File: config.mk
export PLATFORM = asap7
export DESIGN_NAME = cache_request_sequencer
export DESIGN_NICKNAME = d
export VERILOG_FILES = /design/src/rtl/cache_request_sequencer.sv
export SDC_FILE = /design/constraint.sdc
export NUM_CORES = 1
export LEC_CHECK = 0
export BUFFER_PORTS_ARGS = -buffer_cell BUFx2_ASAP7_75t_R
export CORE_MARGIN = 0.75
export CORE_UTILIZATION = 55
export CORNER = TC
export DETAILED_ROUTE_END_ITERATION = 10
export GPL_ROUTABILITY_DRIVEN = 0
export PLACE_DENSITY = 0.87
export SLEW_MARGIN = 10
export SYNTH_ARGS = -nofsm -noshare
export SYNTH_HDL_FRONTEND = slang
export SYNTH_SLANG_ARGS = --single-unit
File: constraint.sdc
# times in ps, capacitances in fF
create_clock -name clock -period 890 [get_ports clock]
set_input_delay 89 -clock clock [delete_from_list [all_inputs] [get_ports clock]]
set_output_delay 89 -clock clock [all_outputs]
set_load 5 [all_outputs]
File: src/rtl/cache_request_sequencer.sv
`default_nettype none
// ============================================================================
// Module      : cache_request_sequencer
// Description : Queues CPU-side read/write requests in a small FIFO and plays
//               them one at a time onto the L1 up-port. Holds enable until the
//               L1 signals completion or the request times out, then drops
//               enable for a gap so the cache can reset its delay counter.
// Revision    : 1.0 - initial release
// ============================================================================
module cache_request_sequencer #(
  parameter int ADDR_LENGTH = 11,
  parameter int DATA_WIDTH  = 32,
  parameter int DEPTH       = 4,
  parameter int TIMEOUT     = 63,
  parameter int GAP         = 1
) (
  input  logic                           clock,
  input  logic                           reset,
  input  logic                           reqValid,
  output logic                           reqReady,
  input  logic [ADDR_LENGTH-1:0]         reqAddr,
  input  logic                           reqWrite,
  input  logic [DATA_WIDTH-1:0]          reqData,
  output logic                           respValid,
  output logic [DATA_WIDTH-1:0]          respData,
  output logic                           respWrite,
  output logic [$clog2(TIMEOUT+1)-1:0]   respLatency,
  output logic                           respTimeout,
  output logic [ADDR_LENGTH-1:0]         addrOut,
  output logic [DATA_WIDTH-1:0]          dataOut,
  output logic                           enableOut,
  output logic                           writeOut,
  input  logic [DATA_WIDTH-1:0]          dataIn,
  input  logic                           fetchComplete,
  input  logic                           writeComplete,
  output logic                           busy
);

  localparam int PW = $clog2(DEPTH);
  localparam int CW = $clog2(DEPTH + 1);
  localparam int LW = $clog2(TIMEOUT + 1);
  localparam int GW = (GAP > 1) ? $clog2(GAP) : 1;
  localparam int EW = ADDR_LENGTH + DATA_WIDTH + 1;

  typedef enum logic [1:0] {
    ST_IDLE    = 2'd0,
    ST_WAIT    = 2'd1,
    ST_RELEASE = 2'd2
  } state_t;

  // FIFO entry layout: {write, addr, data}
  logic [EW-1:0]          mem_q [DEPTH];
  logic [PW-1:0]          wr_ptr_q, wr_ptr_d;
  logic [PW-1:0]          rd_ptr_q, rd_ptr_d;
  logic [CW-1:0]          count_q, count_d;
  state_t                 state_q, state_d;
  logic [LW-1:0]          lat_q, lat_d;
  logic [GW-1:0]          gap_q, gap_d;
  logic [ADDR_LENGTH-1:0] addr_out_q, addr_out_d;
  logic [DATA_WIDTH-1:0]  data_out_q, data_out_d;
  logic                   enable_out_q, enable_out_d;
  logic                   write_out_q, write_out_d;
  logic                   resp_valid_q, resp_valid_d;
  logic [DATA_WIDTH-1:0]  resp_data_q, resp_data_d;
  logic                   resp_write_q, resp_write_d;
  logic [LW-1:0]          resp_latency_q, resp_latency_d;
  logic                   resp_timeout_q, resp_timeout_d;

  logic                   push;
  logic                   pop;
  logic                   done;
  logic [LW-1:0]          lat_inc;
  logic [EW-1:0]          head_entry;

  // Handshake and status; reqReady is held low while reset is asserted.
  assign reqReady = !reset && (count_q < CW'(DEPTH));
  assign busy     = (count_q != '0) || (state_q != ST_IDLE);

  assign respValid   = resp_valid_q;
  assign respData    = resp_data_q;
  assign respWrite   = resp_write_q;
  assign respLatency = resp_latency_q;
  assign respTimeout = resp_timeout_q;
  assign addrOut     = addr_out_q;
  assign dataOut     = data_out_q;
  assign enableOut   = enable_out_q;
  assign writeOut    = write_out_q;

  // Next-state computation for the FIFO pointers, the sequencer FSM and all registered outputs.
  always_comb begin
    push       = reqValid && reqReady;
    pop        = (state_q == ST_IDLE) && (count_q != '0);
    head_entry = mem_q[rd_ptr_q];
    // Writes also accept fetchComplete as their completion signal.
    done       = fetchComplete || (write_out_q && writeComplete);
    lat_inc    = lat_q + 1'b1;

    wr_ptr_d       = push ? wr_ptr_q + 1'b1 : wr_ptr_q;
    rd_ptr_d       = rd_ptr_q;
    count_d        = count_q + CW'(push) - CW'(pop);
    state_d        = state_q;
    lat_d          = lat_q;
    gap_d          = gap_q;
    addr_out_d     = addr_out_q;
    data_out_d     = data_out_q;
    enable_out_d   = enable_out_q;
    write_out_d    = write_out_q;
    resp_valid_d   = 1'b0;
    resp_data_d    = resp_data_q;
    resp_write_d   = resp_write_q;
    resp_latency_d = resp_latency_q;
    resp_timeout_d = resp_timeout_q;

    case (state_q)
      ST_IDLE: begin
        if (pop) begin
          rd_ptr_d     = rd_ptr_q + 1'b1;
          write_out_d  = head_entry[EW-1];
          addr_out_d   = head_entry[EW-2:DATA_WIDTH];
          data_out_d   = head_entry[DATA_WIDTH-1:0];
          enable_out_d = 1'b1;
          lat_d        = '0;
          state_d      = ST_WAIT;
        end
      end
      ST_WAIT: begin
        // Completion takes priority over a timeout landing on the same edge.
        if (done || (lat_inc == LW'(TIMEOUT))) begin
          resp_valid_d   = 1'b1;
          resp_write_d   = write_out_q;
          resp_latency_d = lat_inc;
          resp_timeout_d = !done;
          resp_data_d    = (done && !write_out_q) ? dataIn : '0;
          enable_out_d   = 1'b0;
          write_out_d    = 1'b0;
          addr_out_d     = '0;
          data_out_d     = '0;
          gap_d          = '0;
          state_d        = ST_RELEASE;
        end else begin
          lat_d = lat_inc;
        end
      end
      ST_RELEASE: begin
        if (gap_q == GW'(GAP - 1)) begin
          state_d = ST_IDLE;
        end else begin
          gap_d = gap_q + 1'b1;
        end
      end
      default: begin
        state_d = ST_IDLE;
      end
    endcase
  end

  // Request storage; contents are don't-care until written, so no reset is needed.
  always_ff @(posedge clock) begin
    if (push) begin
      mem_q[wr_ptr_q] <= {reqWrite, reqAddr, reqData};
    end
  end

  // State and output registers with asynchronous clear.
  always_ff @(posedge clock or posedge reset) begin
    if (reset) begin
      wr_ptr_q       <= '0;
      rd_ptr_q       <= '0;
      count_q        <= '0;
      state_q        <= ST_IDLE;
      lat_q          <= '0;
      gap_q          <= '0;
      addr_out_q     <= '0;
      data_out_q     <= '0;
      enable_out_q   <= 1'b0;
      write_out_q    <= 1'b0;
      resp_valid_q   <= 1'b0;
      resp_data_q    <= '0;
      resp_write_q   <= 1'b0;
      resp_latency_q <= '0;
      resp_timeout_q <= 1'b0;
    end else begin
      wr_ptr_q       <= wr_ptr_d;
      rd_ptr_q       <= rd_ptr_d;
      count_q        <= count_d;
      state_q        <= state_d;
      lat_q          <= lat_d;
      gap_q          <= gap_d;
      addr_out_q     <= addr_out_d;
      data_out_q     <= data_out_d;
      enable_out_q   <= enable_out_d;
      write_out_q    <= write_out_d;
      resp_valid_q   <= resp_valid_d;
      resp_data_q    <= resp_data_d;
      resp_write_q   <= resp_write_d;
      resp_latency_q <= resp_latency_d;
      resp_timeout_q <= resp_timeout_d;
    end
  end

endmodule
`default_nettype wire

== Word-level counts from Yosys, hierarchy flattened ==
Memory sizes are Yosys's and may differ from the RTL's.
Index checks and enable logic that the tools add are counted.

* Memories: 1
* Word-level logic and storage cells: 77
* Input port bits: 81
* Flip-flop bits (word level): 102
* Bits in writable memories: 176
* Output and inout port bits: 88

* $add $sub $neg: 6
* Mux-type cells: 25
* Equal/unequal tests: 7
* Magnitude comparators: 1
* Reductions and logical operators: 22

{| class="wikitable"
|+ Memory list
! memory !! words !! width !! read ports !! clocked after memory_dff !! write ports !! RTL line !! text
|-
| mem_q || 4 || 44 || 1 || 0 || 1 || 52 || <nowiki>logic [EW-1:0] mem_q [DEPTH];</nowiki>
|}

{| class="wikitable"
|+ Operators with widths
! operator !! number
|-
| $mux W32 || 3
|-
| $pmux W32 S2 || 1
|-
| $mux W11 || 2
|-
| $pmux W11 S2 || 1
|-
| $mux W6 || 2
|-
| $pmux W6 S2 || 1
|-
| $reduce_and A3 Y1 || 3
|-
| $mux W1 || 8
|-
| $ne A2 B2 Y1 const B || 4
|-
| $add A6 B1 Y6 const B || 1
|-
| $eq A6 B6 Y1 const B || 1
|-
| $mux W2 || 3
|-
| $pmux W1 S2 || 3
|-
| $pmux W2 S3 || 1
|-
| $reduce_and A2 Y1 || 3
|-
| $reduce_bool A2 Y1 || 3
|-
| $logic_and A1 B1 Y1 || 5
|-
| $add A2 B1 Y2 const B || 2
|-
| $add A3 B1 Y3 || 1
|-
| $logic_not A1 Y1 || 3
|-
| $logic_or A1 B1 Y1 || 3
|-
| $lt A3 B3 Y1 const B || 1
|-
| $reduce_bool A3 Y1 || 1
|-
| $sub A3 B1 Y3 || 1
|-
| 4 further kinds || 4
|}

== Logic depth before layout (Yosys ltp) ==
Gate-level depths: netlist of the first run.

* Depth after elaboration: 5
* Gate-level depth with buffers: 9
* Gate-level depth less buffers: 7

== Worst setup path after synthesis of the first run ==
No wires, ideal clock.

* Path kind: input to register
* From: in reset
* To: reg count_q[2]
* Buffers on the path: 0
* Cell stages on the path: 7
* Arrival time: 434.7 ps
* Data required time: 871.2 ps
* Setup slack: 436.6 ps
* Setup time: 18.8 ps
* Cell sequence: INVx2 AND3x1 XNOR2x2 NOR2x1 FAx1 MAJx2 INVx1

* Cells in the longest elaborated chain, start to end: 5

{| class="wikitable"
|+ RTL lines
! element !! RTL line !! text
|-
| from (decl) || 18 || <nowiki>input logic reset,</nowiki>
|-
| $logic_not A1 Y1 (no source line) || - ||
|-
| $logic_and A1 B1 Y1 || 76 || <nowiki>assign reqReady = !reset && (count_q < CW'(DEPTH));</nowiki>
|-
| $logic_and A1 B1 Y1 || 91 || <nowiki>push = reqValid && reqReady;</nowiki>
|-
| $add A3 B1 Y3 || 100 || <nowiki>count_d = count_q + CW'(push) - CW'(pop);</nowiki>
|-
| $sub A3 B1 Y3 || 100 ||
|-
| net count_d[2] || 55 || <nowiki>logic [CW-1:0] count_q, count_d;</nowiki>
|-
| to (signal assigned) || 185 || <nowiki>count_q <= count_d;</nowiki>
|-
| to (decl) || 55 ||
|}

The timed path passes the listed nets, and every way through them passes these cells.
A chain may end at the register's enable or synchronous reset.

== Final worst setup path of the first run ==
* From: reg count_q[2]
* To: out busy

* Cells in the longest elaborated chain, start to end: 2

{| class="wikitable"
|+ RTL lines
! element !! RTL line !! text
|-
| $reduce_bool A3 Y1 || 77 || <nowiki>assign busy = (count_q != '0) || (state_q != ST_IDLE);</nowiki>
|-
| $logic_or A1 B1 Y1 || 77 ||
|-
| to (decl) || 36 || <nowiki>output logic busy</nowiki>
|}

Every way passes these cells.

==> reports/qor.yml, run 1 <==
start_kind: "flop"
synthArstFlopShare: 0.365
grt_pass1_vias: 10900
dieArea_um2: 382
min_period_ps: 465
worst_pin_slew_ps: 455
routed_wl_um: 3220
layout_setup_ws_ps: 425
wl_per_cell_um: 1.89
rows: 66
grt_max_degree: 178
worst-path-max-fanout: 48
crit_type: "flop to primary output"
final_common_cell: "AO21x1"
drive_gt1_frac: 0.287
drv_slew: 96
dp_slack_ps: 393
io_buffers: 168
synth_ff_type: "DFFHQNx1"
start_util: 0.557
synthTopCellsByArea: "DFFHQNx1 (29%), DFFASRHQNx1 (21%), AO21x1 (11%), NOR2x1 (8.8%), OA211x2 (6.3%)"
cts-root-buf: "BUFx4"
rsz0062_at_grt: "no"
synth_top_area_share: 0.287
final_cell_mix: "AO21x1 (220), INVx1 (189), NOR2x1 (181), BUFx2 (181), DFFHQNx1 (176)"
syn-instance-count: 1324
syn-cell-area_um2: 179
ys_types: 35
hold_viol: 0
cts_sinks: 277
ys_warn_count: 1
avgSynthCellArea_um2: 0.135
m3_wirelength_um: 1510
synth_top_area_cell: "DFFHQNx1"
ys_ff_latch: 277
tritoncts: "built"
area_growth_pct: 12.7
overflow: 0
startpoint: "count_q[2]$_DFF_PP0_"
nets: 1627
cts_setup_buffers: 0
post-dp-hpwl_um: 2000
irDropWorstVdd_v: 0.00413
pwr_density_cell_mw_per_mm2: 9920
die_h_um: 19.5
fin_skew_ps: 10.0
cts_buffer_depth: 3
grt_usage: 0.100
r2r_start: "state_q[0]$_DFFE_PP0P_"
vias: 11800
via_per_inst: 6.94
grt_pass1_wl_um: 5180
critPathRequiredTime_ps: 801
worstSkewPairLatency_ps: 104
tns_ps: 0
p_leak_nw: 146
numCtsBuffers: 31
m2_length_um: 1170
min_path_type: "input pin to flop"
dr_wl_m4_um: 441
status: "finished with violations"
clk_pin_slew_worst_paths_ps: 16
r2r_cells: 5
fmax_ghz: 2.15
final_antenna_net_count: 0
drc_errors: 0
finalCritPeriodShare: 0.523
first_pass_iters: 3
crit_end: "busy"
n_antenna_cell: 0
dr.first_iter.drc_count: 289
drv_cap: 0
violations: "slew limit"
max_slew_margin: -0.422
coreArea_um2: 321
setup_violations: 0
rr_endpoint: "dataOut[8]$_DFFE_PP0P_"
fp.dieW_um: 19.5
yosysSeqAreaShare: 0.500
reg2reg_setup_slack_ps: 473
io_pins: 169
htreeDepth: 1
critPathArrivalTime_ps: 376
worst_setup_path_end_kind: "primary output"
-- synth_stat cells, drive strengths merged, types with 5 or more instances --
cell type / n
DFFASRHQN: 101
NOR2: 181
XNOR2: 8
AND4: 35
OA211: 96
AND3: 6
DFFHQN: 176
BUF: 95
AO21: 261
INV: 192
AOI21: 5
NAND2: 90
AND5: 9
OA21: 45
-- kinds of logic (layout without fill, tap and decap cells) --
kind of cell	count (synthesis)	after routing	share of synthesized area
AOI/OAI and AO/OA	414	414	0.230
and+or+nand+nor	333	333	0.169
buffers and inverters	287	433	0.0896
DFF	277	277	0.500
xor gates and xnor gates	10	10	0.00895
adders and majority gates	2	2	0.00187
other	1	101	0.000244
-- final cells by class --
type / instances / area (µm²)
clock buffer: 56 / 8.05
clock inverter: 2 / 0.146
fill: 1584 / 120
inverter: 192 / 8.54
multi-input combinational: 759 / 73.4
sequential: 277 / 89.6
tap: 132 / 3.85
tie: 101 / 4.42
timing repair buffer: 183 / 13.9
-- where the power goes --
part	total, W	switching [W]	internal [W]
sequential	0.000796	0.000122	0.000673
combinational	0.000915	0.000455	0.000460
clock	0.000291	0.000125	0.000166
total	0.00200	0.000702	0.00130
-- flip-flops by register name (all words and copies together) (netlist names) --
register and flops:
mem_q 176, dataOut 32, respData 32, addrOut 11, lat_q 6, respLatency 6
count_q 3, rd_ptr_q 2, state_q 2, wr_ptr_q 2, enableOut 1, respTimeout 1
respValid 1, respWrite 1, writeOut 1
-- stage by stage --
stage / cells / total power [W] / util / hold slack [ps] / area, µm²
floorplan: 1424 / 0.00161 / - / 56.0 / 183
global placement: 1640 / 0.00170 / 0.601 / 57.8 / 193
detailed placement: 1640 / 0.00171 / 0.601 / 59.0 / 193
global route: 1702 / 0.00207 / 0.628 / 2.83 / 202
finish: 1702 / 0.00200 / 0.628 / 9.48 / 202
CTS: 1699 / 0.00200 / 0.627 / 3.72 / 202
-- critical path, stage by stage, from the launching register on --
cell,delay (ps)
DFFASRHQNx1,83
AND3x1,42
NOR2x1,17
BUFx3,56
OR2x2,44
BUFx2,29
-- per-layer routing --
layer,part of all wire,GRT usage,vias to the layer above
M1,-,-,4680
M2,0.36,0.243,6280
M3,0.47,0.198,745
M4,0.14,0.0281,104
M5,0.030,0.0228,2
M6,0,0,0
M7,0,0,-
-- how the worst min path moves through the flow --
stage,endpoint,startpoint,cells past startpoint,slack [ps]
finish,mem_q[1][18]$_DFFE_PP_,reqData[18],2,9
global route,mem_q[2][9]$_DFFE_PP_,reqData[9],2,3
CTS,rd_ptr_q[0]$_DFFE_PP0P_,reset,3,4
detailed placement,respWrite$_DFFE_PP0P_,respWrite$_DFFE_PP0P_,1,59
global placement,respLatency[0]$_DFFE_PP0P_,respLatency[0]$_DFFE_PP0P_,1,58
floorplan,respLatency[1]$_DFFE_PP0P_,respLatency[1]$_DFFE_PP0P_,1,56
-- what timing repair did --
| action | in CTS | in global routing |
|---|---|---|
| hold buffers | 1 | 1 |
| endpoints found under the hold margin | 2 | 1 |
| endpoints found under the setup margin | 0 | 0 |
| gates resized for setup | 0 | 0 |
(Power assumes the default switching activity.)
==> run 2: changes to the inputs <==
- clock period: 890 -> 440 ps (I/O delays scaled with it)
==> run 2 against run 1 <==
  * The flow now finishes without violations
  * Worst setup slack worse by 380 ps
  * Critical path depth did not move
  * Combinational power increased by 100%
==> reports/qor.yml, run 2 (synthesized netlist as in run 1, its figures left out) <==
reg2reg_setup_slack_ps: 101  # -371 ps
hold_viol: 0  # unchanged
crit_buf_inv: 2  # unchanged
rr_endpoint: "mem_q[1][41]$_DFFE_PP_"
status: "completed"
internal_power_w: 0.00263  # +100%
final_common_cell: "BUFx2"
slowest_stage: "DFFASRHQNx1"
start_util: 0.557  # unchanged
finalCritPeriodShare: 0.888
worstSkewPairLatency_ps: 94  # -10 ps
largest_register: "mem_q"
fp.dieW_um: 19.5  # unchanged
dieArea_um2: 382  # unchanged
critPathArrivalTime_ps: 347  # -30 ps
path_delay_family: "simple AND/OR/NAND/NOR gates"
area_growth_pct: 18.8
first_pass_iters: 4  # +1
drc_errors: 0  # unchanged
r2r_cells: 5  # unchanged
drv_slew: 0  # -100%
n_antenna_cell: 0  # unchanged
p_sw_frac: 0.354  # +0.00313
instances_no_fill: 1850  # +8.7%
dr_wl_m4_um: 476  # +7.9%
io_pins: 169  # unchanged
cts_buffer_depth: 3  # unchanged
grt_usage: 0.109  # +0.00833
dr.first_iter.drc_count: 269  # -6.9%
r2r_start: "wr_ptr_q[0]$_DFFE_PP0P_"
combPwrFrac: 0.460  # +0.003
wl_per_cell_um: 1.89  # -0.13%
tns_ps: 0  # unchanged
die_h_um: 19.5  # unchanged
min_path_type: "input pin to async pin"
p_leak_nw: 157  # +7.1%
nets: 1776  # +9.2%
coreArea_um2: 321  # unchanged
grt_pass1_wl_um: 5600  # +8.0%
placed_cells: 1642  # +0.12%
worst_path_largest_cell_delay_ps: 83  # about the same
worst-path-max-fanout: 23  # -52%
worstPathCellList: "AND3x1, NOR2x1, BUFx3, OR2x2, BUFx2"
max_slew_margin: 0.171  # +0.592
overflow: 0  # unchanged
final_cell_mix: "BUFx2 (333), AO21x1 (220), INVx1 (189), NOR2x1 (181), DFFHQNx1 (176)"
p_switching_w: 0.00144  # +110%
htreeDepth: 2  # +1
cts_resized: 0  # unchanged
drive_gt1_frac: 0.349  # +0.0614
cts_sinks: 277  # unchanged
largest_reg_flops: 176  # unchanged
m2_length_um: 1240  # +6.2%
pwr_density_cell_mw_per_mm2: 19100  # +93%
io_buffers: 168  # unchanged
min_period_ps: 391
setup_violations: 0  # unchanged
worst_pin_slew_ps: 265  # -190 ps
start_kind: "flop"
irDropWorstVdd_v: 0.00651  # +58%
post-dp-hpwl_um: 2020  # +1.3%
via_per_inst: 6.88  # -0.83%
rows: 66  # unchanged
m3_wirelength_um: 1670  # +11%
top_layer_used: "M6"
routed_wl_um: 3490  # +8.6%
drv_cap: 0  # unchanged
grt_pass1_vias: 11900  # +9.3%
rsz0062_at_grt: "no"
tritoncts: "built"
worst_setup_path_end_kind: "primary output"
final_antenna_net_count: 0  # unchanged
vias: 12700  # +7.8%
power_frac_clock: 0.144  # -0.002
numCtsBuffers: 34  # +9.7%
grt_max_degree: 133  # -25%
startpoint: "count_q[2]$_DFF_PP0_"
seqPwrFrac: 0.396  # -0.002
clk_pin_slew_worst_paths_ps: 16  # about the same
fmax_ghz: 2.56
fin_skew_ps: 7.25  # -2.77 ps
crit_type: "flop to primary output"
cts-root-buf: "BUFx4"
critPathRequiredTime_ps: 396  # -405 ps
-- run 2: final cells by class --
class	count	area (µm²)
flip-flops and latches	277	89.6
tie cells	101	4.42
fillers	1455	109
clock buffers	59	8.06
inverters	192	8.54
repair buffers	329	24.8
multi-input cells	759	73.4
clock inverters	1	0.117
well taps	132	3.85
-- run 2: worst max path at each step --
stage	end	slack [ps]	cells past startpoint
2_1_floorplan	count_q[2]$_DFF_PP0_	32	7
3_3_place_gp	count_q[2]$_DFF_PP0_	113	8
3_5_place_dp	count_q[2]$_DFF_PP0_	108	8
4_1_cts	busy	47	5
5_1_grt	busy	38	5
6_report	busy	49	5
-- run 2: power by group through the flow --
stage	clock, W	combinational (W)	sequential (W)
after floorplan	0	0.00165	0.00160
after global placement	0	0.00181	0.00163
after detailed placement	0	0.00183	0.00163
after CTS	0.000592	0.00186	0.00161
after global routing	0.000618	0.00196	0.00163
final	0.000589	0.00187	0.00161
-- run 2: worst reg2reg max path: cells and delay by family, from the launching register on --
kind,cells,stage delay (ps)
DFF,1,71
and+or+nand+nor,2,156
buffers and inverters,2,76
AOI/OAI and AO/OA,1,29
-- run 2: metrics by stage --
| step | hold slack [ps] | area (µm²) | power [W] | utilization | setup WS, ps |
|---|---|---|---|---|---|
| 2_1_floorplan | 52.2 | 183 | 0.00325 | - | 31.6 |
| 5_1_grt | 0.0867 | 213 | 0.00421 | 0.662 | 37.8 |
| 3_5_place_dp | 58.0 | 193 | 0.00346 | 0.602 | 108 |
| 6_report | 1.45 | 213 | 0.00407 | 0.662 | 49.4 |
| 3_3_place_gp | 58.3 | 193 | 0.00343 | 0.602 | 113 |
| 4_1_cts | 0.000958 | 211 | 0.00406 | 0.657 | 46.7 |
-- run 2: per-layer routing --
metal / global-route usage / vias to the layer above
M7: 0 / -
M6: 0 / 0
M5: 0.0237 / 2
M4: 0.0298 / 128
M3: 0.220 / 938
M2: 0.257 / 6686
M1: - / 4977
-- run 2: timing repair --
action	CTS	global route
endpoints found under the hold margin	225	15
setup buffers	0	0
setup endpoints to repair	0	0
hold buffers	132	15
==> run 3: changes to the inputs <==
- ABC_AREA: unset -> 1
- CELL_PAD_IN_SITES_DETAIL_PLACEMENT: unset -> 0
- CELL_PAD_IN_SITES_GLOBAL_PLACEMENT: unset -> 1
- CORE_UTILIZATION: 55 -> 48
- PLACE_DENSITY: 0.87 -> 0.91
==> run 3 against run 2 <==
  * Clock power grew 8.1%
  * Clock-buffer cell count grew 2
  * Area after synthesis grew 5.6%
  * Worst setup slack improved by 58 ps
  * Flip-flop and latch count is the same
  * Via count is 1.2% lower
  * Non-clock buffer count decreased by 3
  * Combinational power decreased by 3%
  * Sequential power is essentially flat
  * Largest power group unchanged
==> reports/qor.yml, run 3 <==
critPathArrivalTime_ps: 417  # +71 ps
final_common_cell: "BUFx2"
syn-cell-area_um2: 189  # +5.6%
overflow: 0  # unchanged
internal_power_w: 0.00242  # -8.0%
status: "completed"
r2r_cells: 6  # +1
synthArstFlopShare: 0.365  # unchanged
synth.most_common_cell: "OAI21x1"
yosysSeqAreaShare: 0.474  # -0.0266
synth_compound_area_frac: 0.275  # +0.0450
avgSynthCellArea_um2: 0.143  # +5.8%
worst-path-max-fanout: 42  # +83%
clk_pin_slew_worst_paths_ps: 15  # about the same
cts_buffer_depth: 3  # unchanged
synth.cells.most_frequent: "OAI21x1 (238), DFFHQNx1 (176), NAND2x1 (171)"
dieArea_um2: 456  # +19%
final_antenna_net_count: 0  # unchanged
setup_violations: 0  # unchanged
power_frac_clock: 0.157  # +0.013
drc_errors: 0  # unchanged
worst_setup_path_end_kind: "flop"
largest_reg_flops: 176  # unchanged
min_period_ps: 332  # -58.1 ps
ys_ff_latch: 277  # unchanged
m3_wirelength_um: 1720  # +3.4%
rsz0062_at_grt: "no"
die_h_um: 21.4  # +9.2%
grt_pass1_vias: 11900  # +0.32%
numCtsBuffers: 35  # +2.9%
hold_ws_ps: 0.468  # -0.987 ps
start_util: 0.484  # -0.0730
crit_type: "flop to flop"
critPathRequiredTime_ps: 525  # +129 ps
drive_gt1_frac: 0.242  # -0.107
io_pins: 169  # unchanged
first_pass_iters: 3  # -1
area_growth_pct: 17.0
p_leak_nw: 164  # +4.6%
n_antenna_cell: 0  # unchanged
path_delay_family: "simple AND/OR/NAND/NOR gates"
nets: 1773  # -0.17%
min_path_type: "input pin to async pin"
hold_viol: 0  # unchanged
p_sw_frac: 0.404  # +0.0502
fp.dieW_um: 21.4  # +9.2%
startpoint: "lat_q[4]$_DFFE_PP0P_"
dr.first_iter.drc_count: 223  # -17%
io_buffers: 168  # unchanged
ys_warn_count: 1  # unchanged
synth_ff_type: "DFFHQNx1"
drv_cap: 0  # unchanged
htreeDepth: 2  # unchanged
tns_ps: 0  # unchanged
final_cell_mix: "BUFx2 (319), OAI21x1 (238), DFFHQNx1 (176), NAND2x1 (171), AO21x1 (163)"
syn-instance-count: 1322  # -0.15%
worst_pin_slew_ps: 214  # -51.8 ps
grt_usage: 0.0977  # -0.0109
routed_wl_um: 3650  # +4.6%
synthXorXnorAreaFrac: 0.00594  # -0.00302
cts-root-buf: "BUFx4"
p_switching_w: 0.00164  # +14%
crit_end: "respData[25]$_DFFE_PP0P_"
crit_buf_inv: 1  # -1
start_kind: "flop"
vias: 12600  # -1.2%
reg2reg_setup_slack_ps: 108  # +6 ps
dr_wl_m4_um: 367  # -23%
rr_endpoint: "respData[25]$_DFFE_PP0P_"
r2r_start: "lat_q[4]$_DFFE_PP0P_"
synth_comb_area_leader: "compound AO/OA/AOI/OAI gates"
synth_top_area_cell: "DFFHQNx1"
m2_length_um: 1450  # +17%
fmax_ghz: 3.01  # +17%
largest_register: "mem_q"
max_slew_margin: 0.333  # +0.162
drv_slew: 0  # unchanged
tritoncts: "built"
cp_num_cells: 6  # +1
worstSkewPairLatency_ps: 94  # about the same
worst_path_largest_cell_delay_ps: 85  # +2 ps
synthSimpleGateAreaFrac: 0.161  # -0.00804
synth_top_area_share: 0.271  # -0.0152
combPwrFrac: 0.445  # -0.015
post-dp-hpwl_um: 2330  # +15%
synthTopCellsByArea: "DFFHQNx1 (27%), DFFASRHQNx1 (20%), OAI21x1 (15%), NAND2x1 (7.9%), AO21x1 (7.5%)"
worstPathCellList: "NOR3x1, AOI21x1, NOR2x2, BUFx10, NAND2x1, OAI21x1"
grt_pass1_wl_um: 5920  # +5.7%
via_per_inst: 6.75  # -1.9%
grt_max_degree: 103  # -23%
finalCritPeriodShare: 0.756  # -0.132
seqPwrFrac: 0.398  # +0.002
fin_skew_ps: 7.68  # +0.429 ps
cts_sinks: 277  # unchanged
wl_per_cell_um: 1.96  # +3.9%
irDropWorstVdd_v: 0.00754  # +16%
rows: 73  # +11%
coreArea_um2: 391  # +22%
slowest_stage: "DFFASRHQNx1"
ys_types: 28  # -20%
synth_fa_ha_area_frac: 0.00108  # -0.000793
pwr_density_cell_mw_per_mm2: 18400  # -4.1%
==> run 3: cell count changes after synthesis, sizes merged, moves of 5 or more <==
cell,change
OA211,-96
XNOR2,-8
AND4,-35
AND3,+29
OA21,-44
NOR2,-62
AND2,+5
AO21,-98
NAND2,+82
AOI21,+80
XOR2,+5
INV,-76
OAI21,+238
AND5,-9
==> run 3: worst register-to-register path, stage by stage, from the launching register on <==
cell and delay (ps):
DFFASRHQNx1 85, NOR3x1 40, AOI21x1 34, NOR2x2 47
BUFx10 54, NAND2x1 48, OAI21x1 15
==> run 3: how the worst min path moves through the flow <==
stage / end / slack (ps) / cells after the start
floorplan: mem_q[0][1]$_DFFE_PP_ / 49 / 1
global placement: mem_q[3][37]$_DFFE_PP_ / 51 / 1
detailed placement: mem_q[0][36]$_DFFE_PP_ / 51 / 1
CTS: respData[14]$_DFFE_PP0P_ / 0.3 / 5
global route: respData[22]$_DFFE_PP0P_ / 0.1 / 5
finish: dataOut[29]$_DFFE_PP0P_ / 0.5 / 3
==> run 3: stage by stage <==
stage	util	total power [W]	area, µm²	cells	setup slack (ps)
after global routing	0.567	0.00422	221	1862	91.4
after CTS	0.565	0.00408	221	1853	104
after detailed placement	0.518	0.00344	202	1663	124
after global placement	0.518	0.00341	202	1663	127
after floorplan	-	0.00323	194	1422	38.3
final	0.567	0.00406	221	1862	108
==> run 3: power groups by stage <==
stage          Clock [W]  Sequential [W]  Combinational (W)
2_1_floorplan          0         0.00161            0.00161
3_3_place_gp           0         0.00164            0.00178
3_5_place_dp           0         0.00164            0.00179
4_1_cts         0.000644         0.00162            0.00182
5_1_grt         0.000670         0.00164            0.00191
6_report        0.000637         0.00162            0.00181
==> run 3: kinds of logic (layout without fill, tap and decap cells) <==
logic type,Yosys count,after routing
compound gates,487,487
simple gates,339,339
flops,277,277
buf+inv,210,504
xor+xnor,7,7
fa+ha+maj,1,1
other cells,1,101
==> run 3: timing repair <==
item / CTS / global route
hold buffers: 128 / 9
resized for setup: 0 / 0
hold endpoints to repair: 209 / 9
setup buffers: 0 / 0
endpoints found under the setup margin: 0 / 0
==> run 3: area by class of cell <==
cell class | count | area, µm²
Fill cell | 1978 | 169
Sequential cell | 277 | 89.6
Inverter | 116 | 5.31
Tie cell | 101 | 4.42
Timing Repair Buffer | 326 | 25.1
Tap cell | 146 | 4.26
Multi-Input combinational cell | 834 | 83.8
Clock inverter | 1 | 0.0729
Clock buffer | 61 | 8.88
==> run 3: layer usage <==
metal	part of all wire	global-route usage	vias up
M7	0	0	-
M6	0	0	0
M5	0.030	0.0224	2
M4	0.10	0.0267	113
M3	0.47	0.191	632
M2	0.40	0.240	6889
M1	-	-	4940
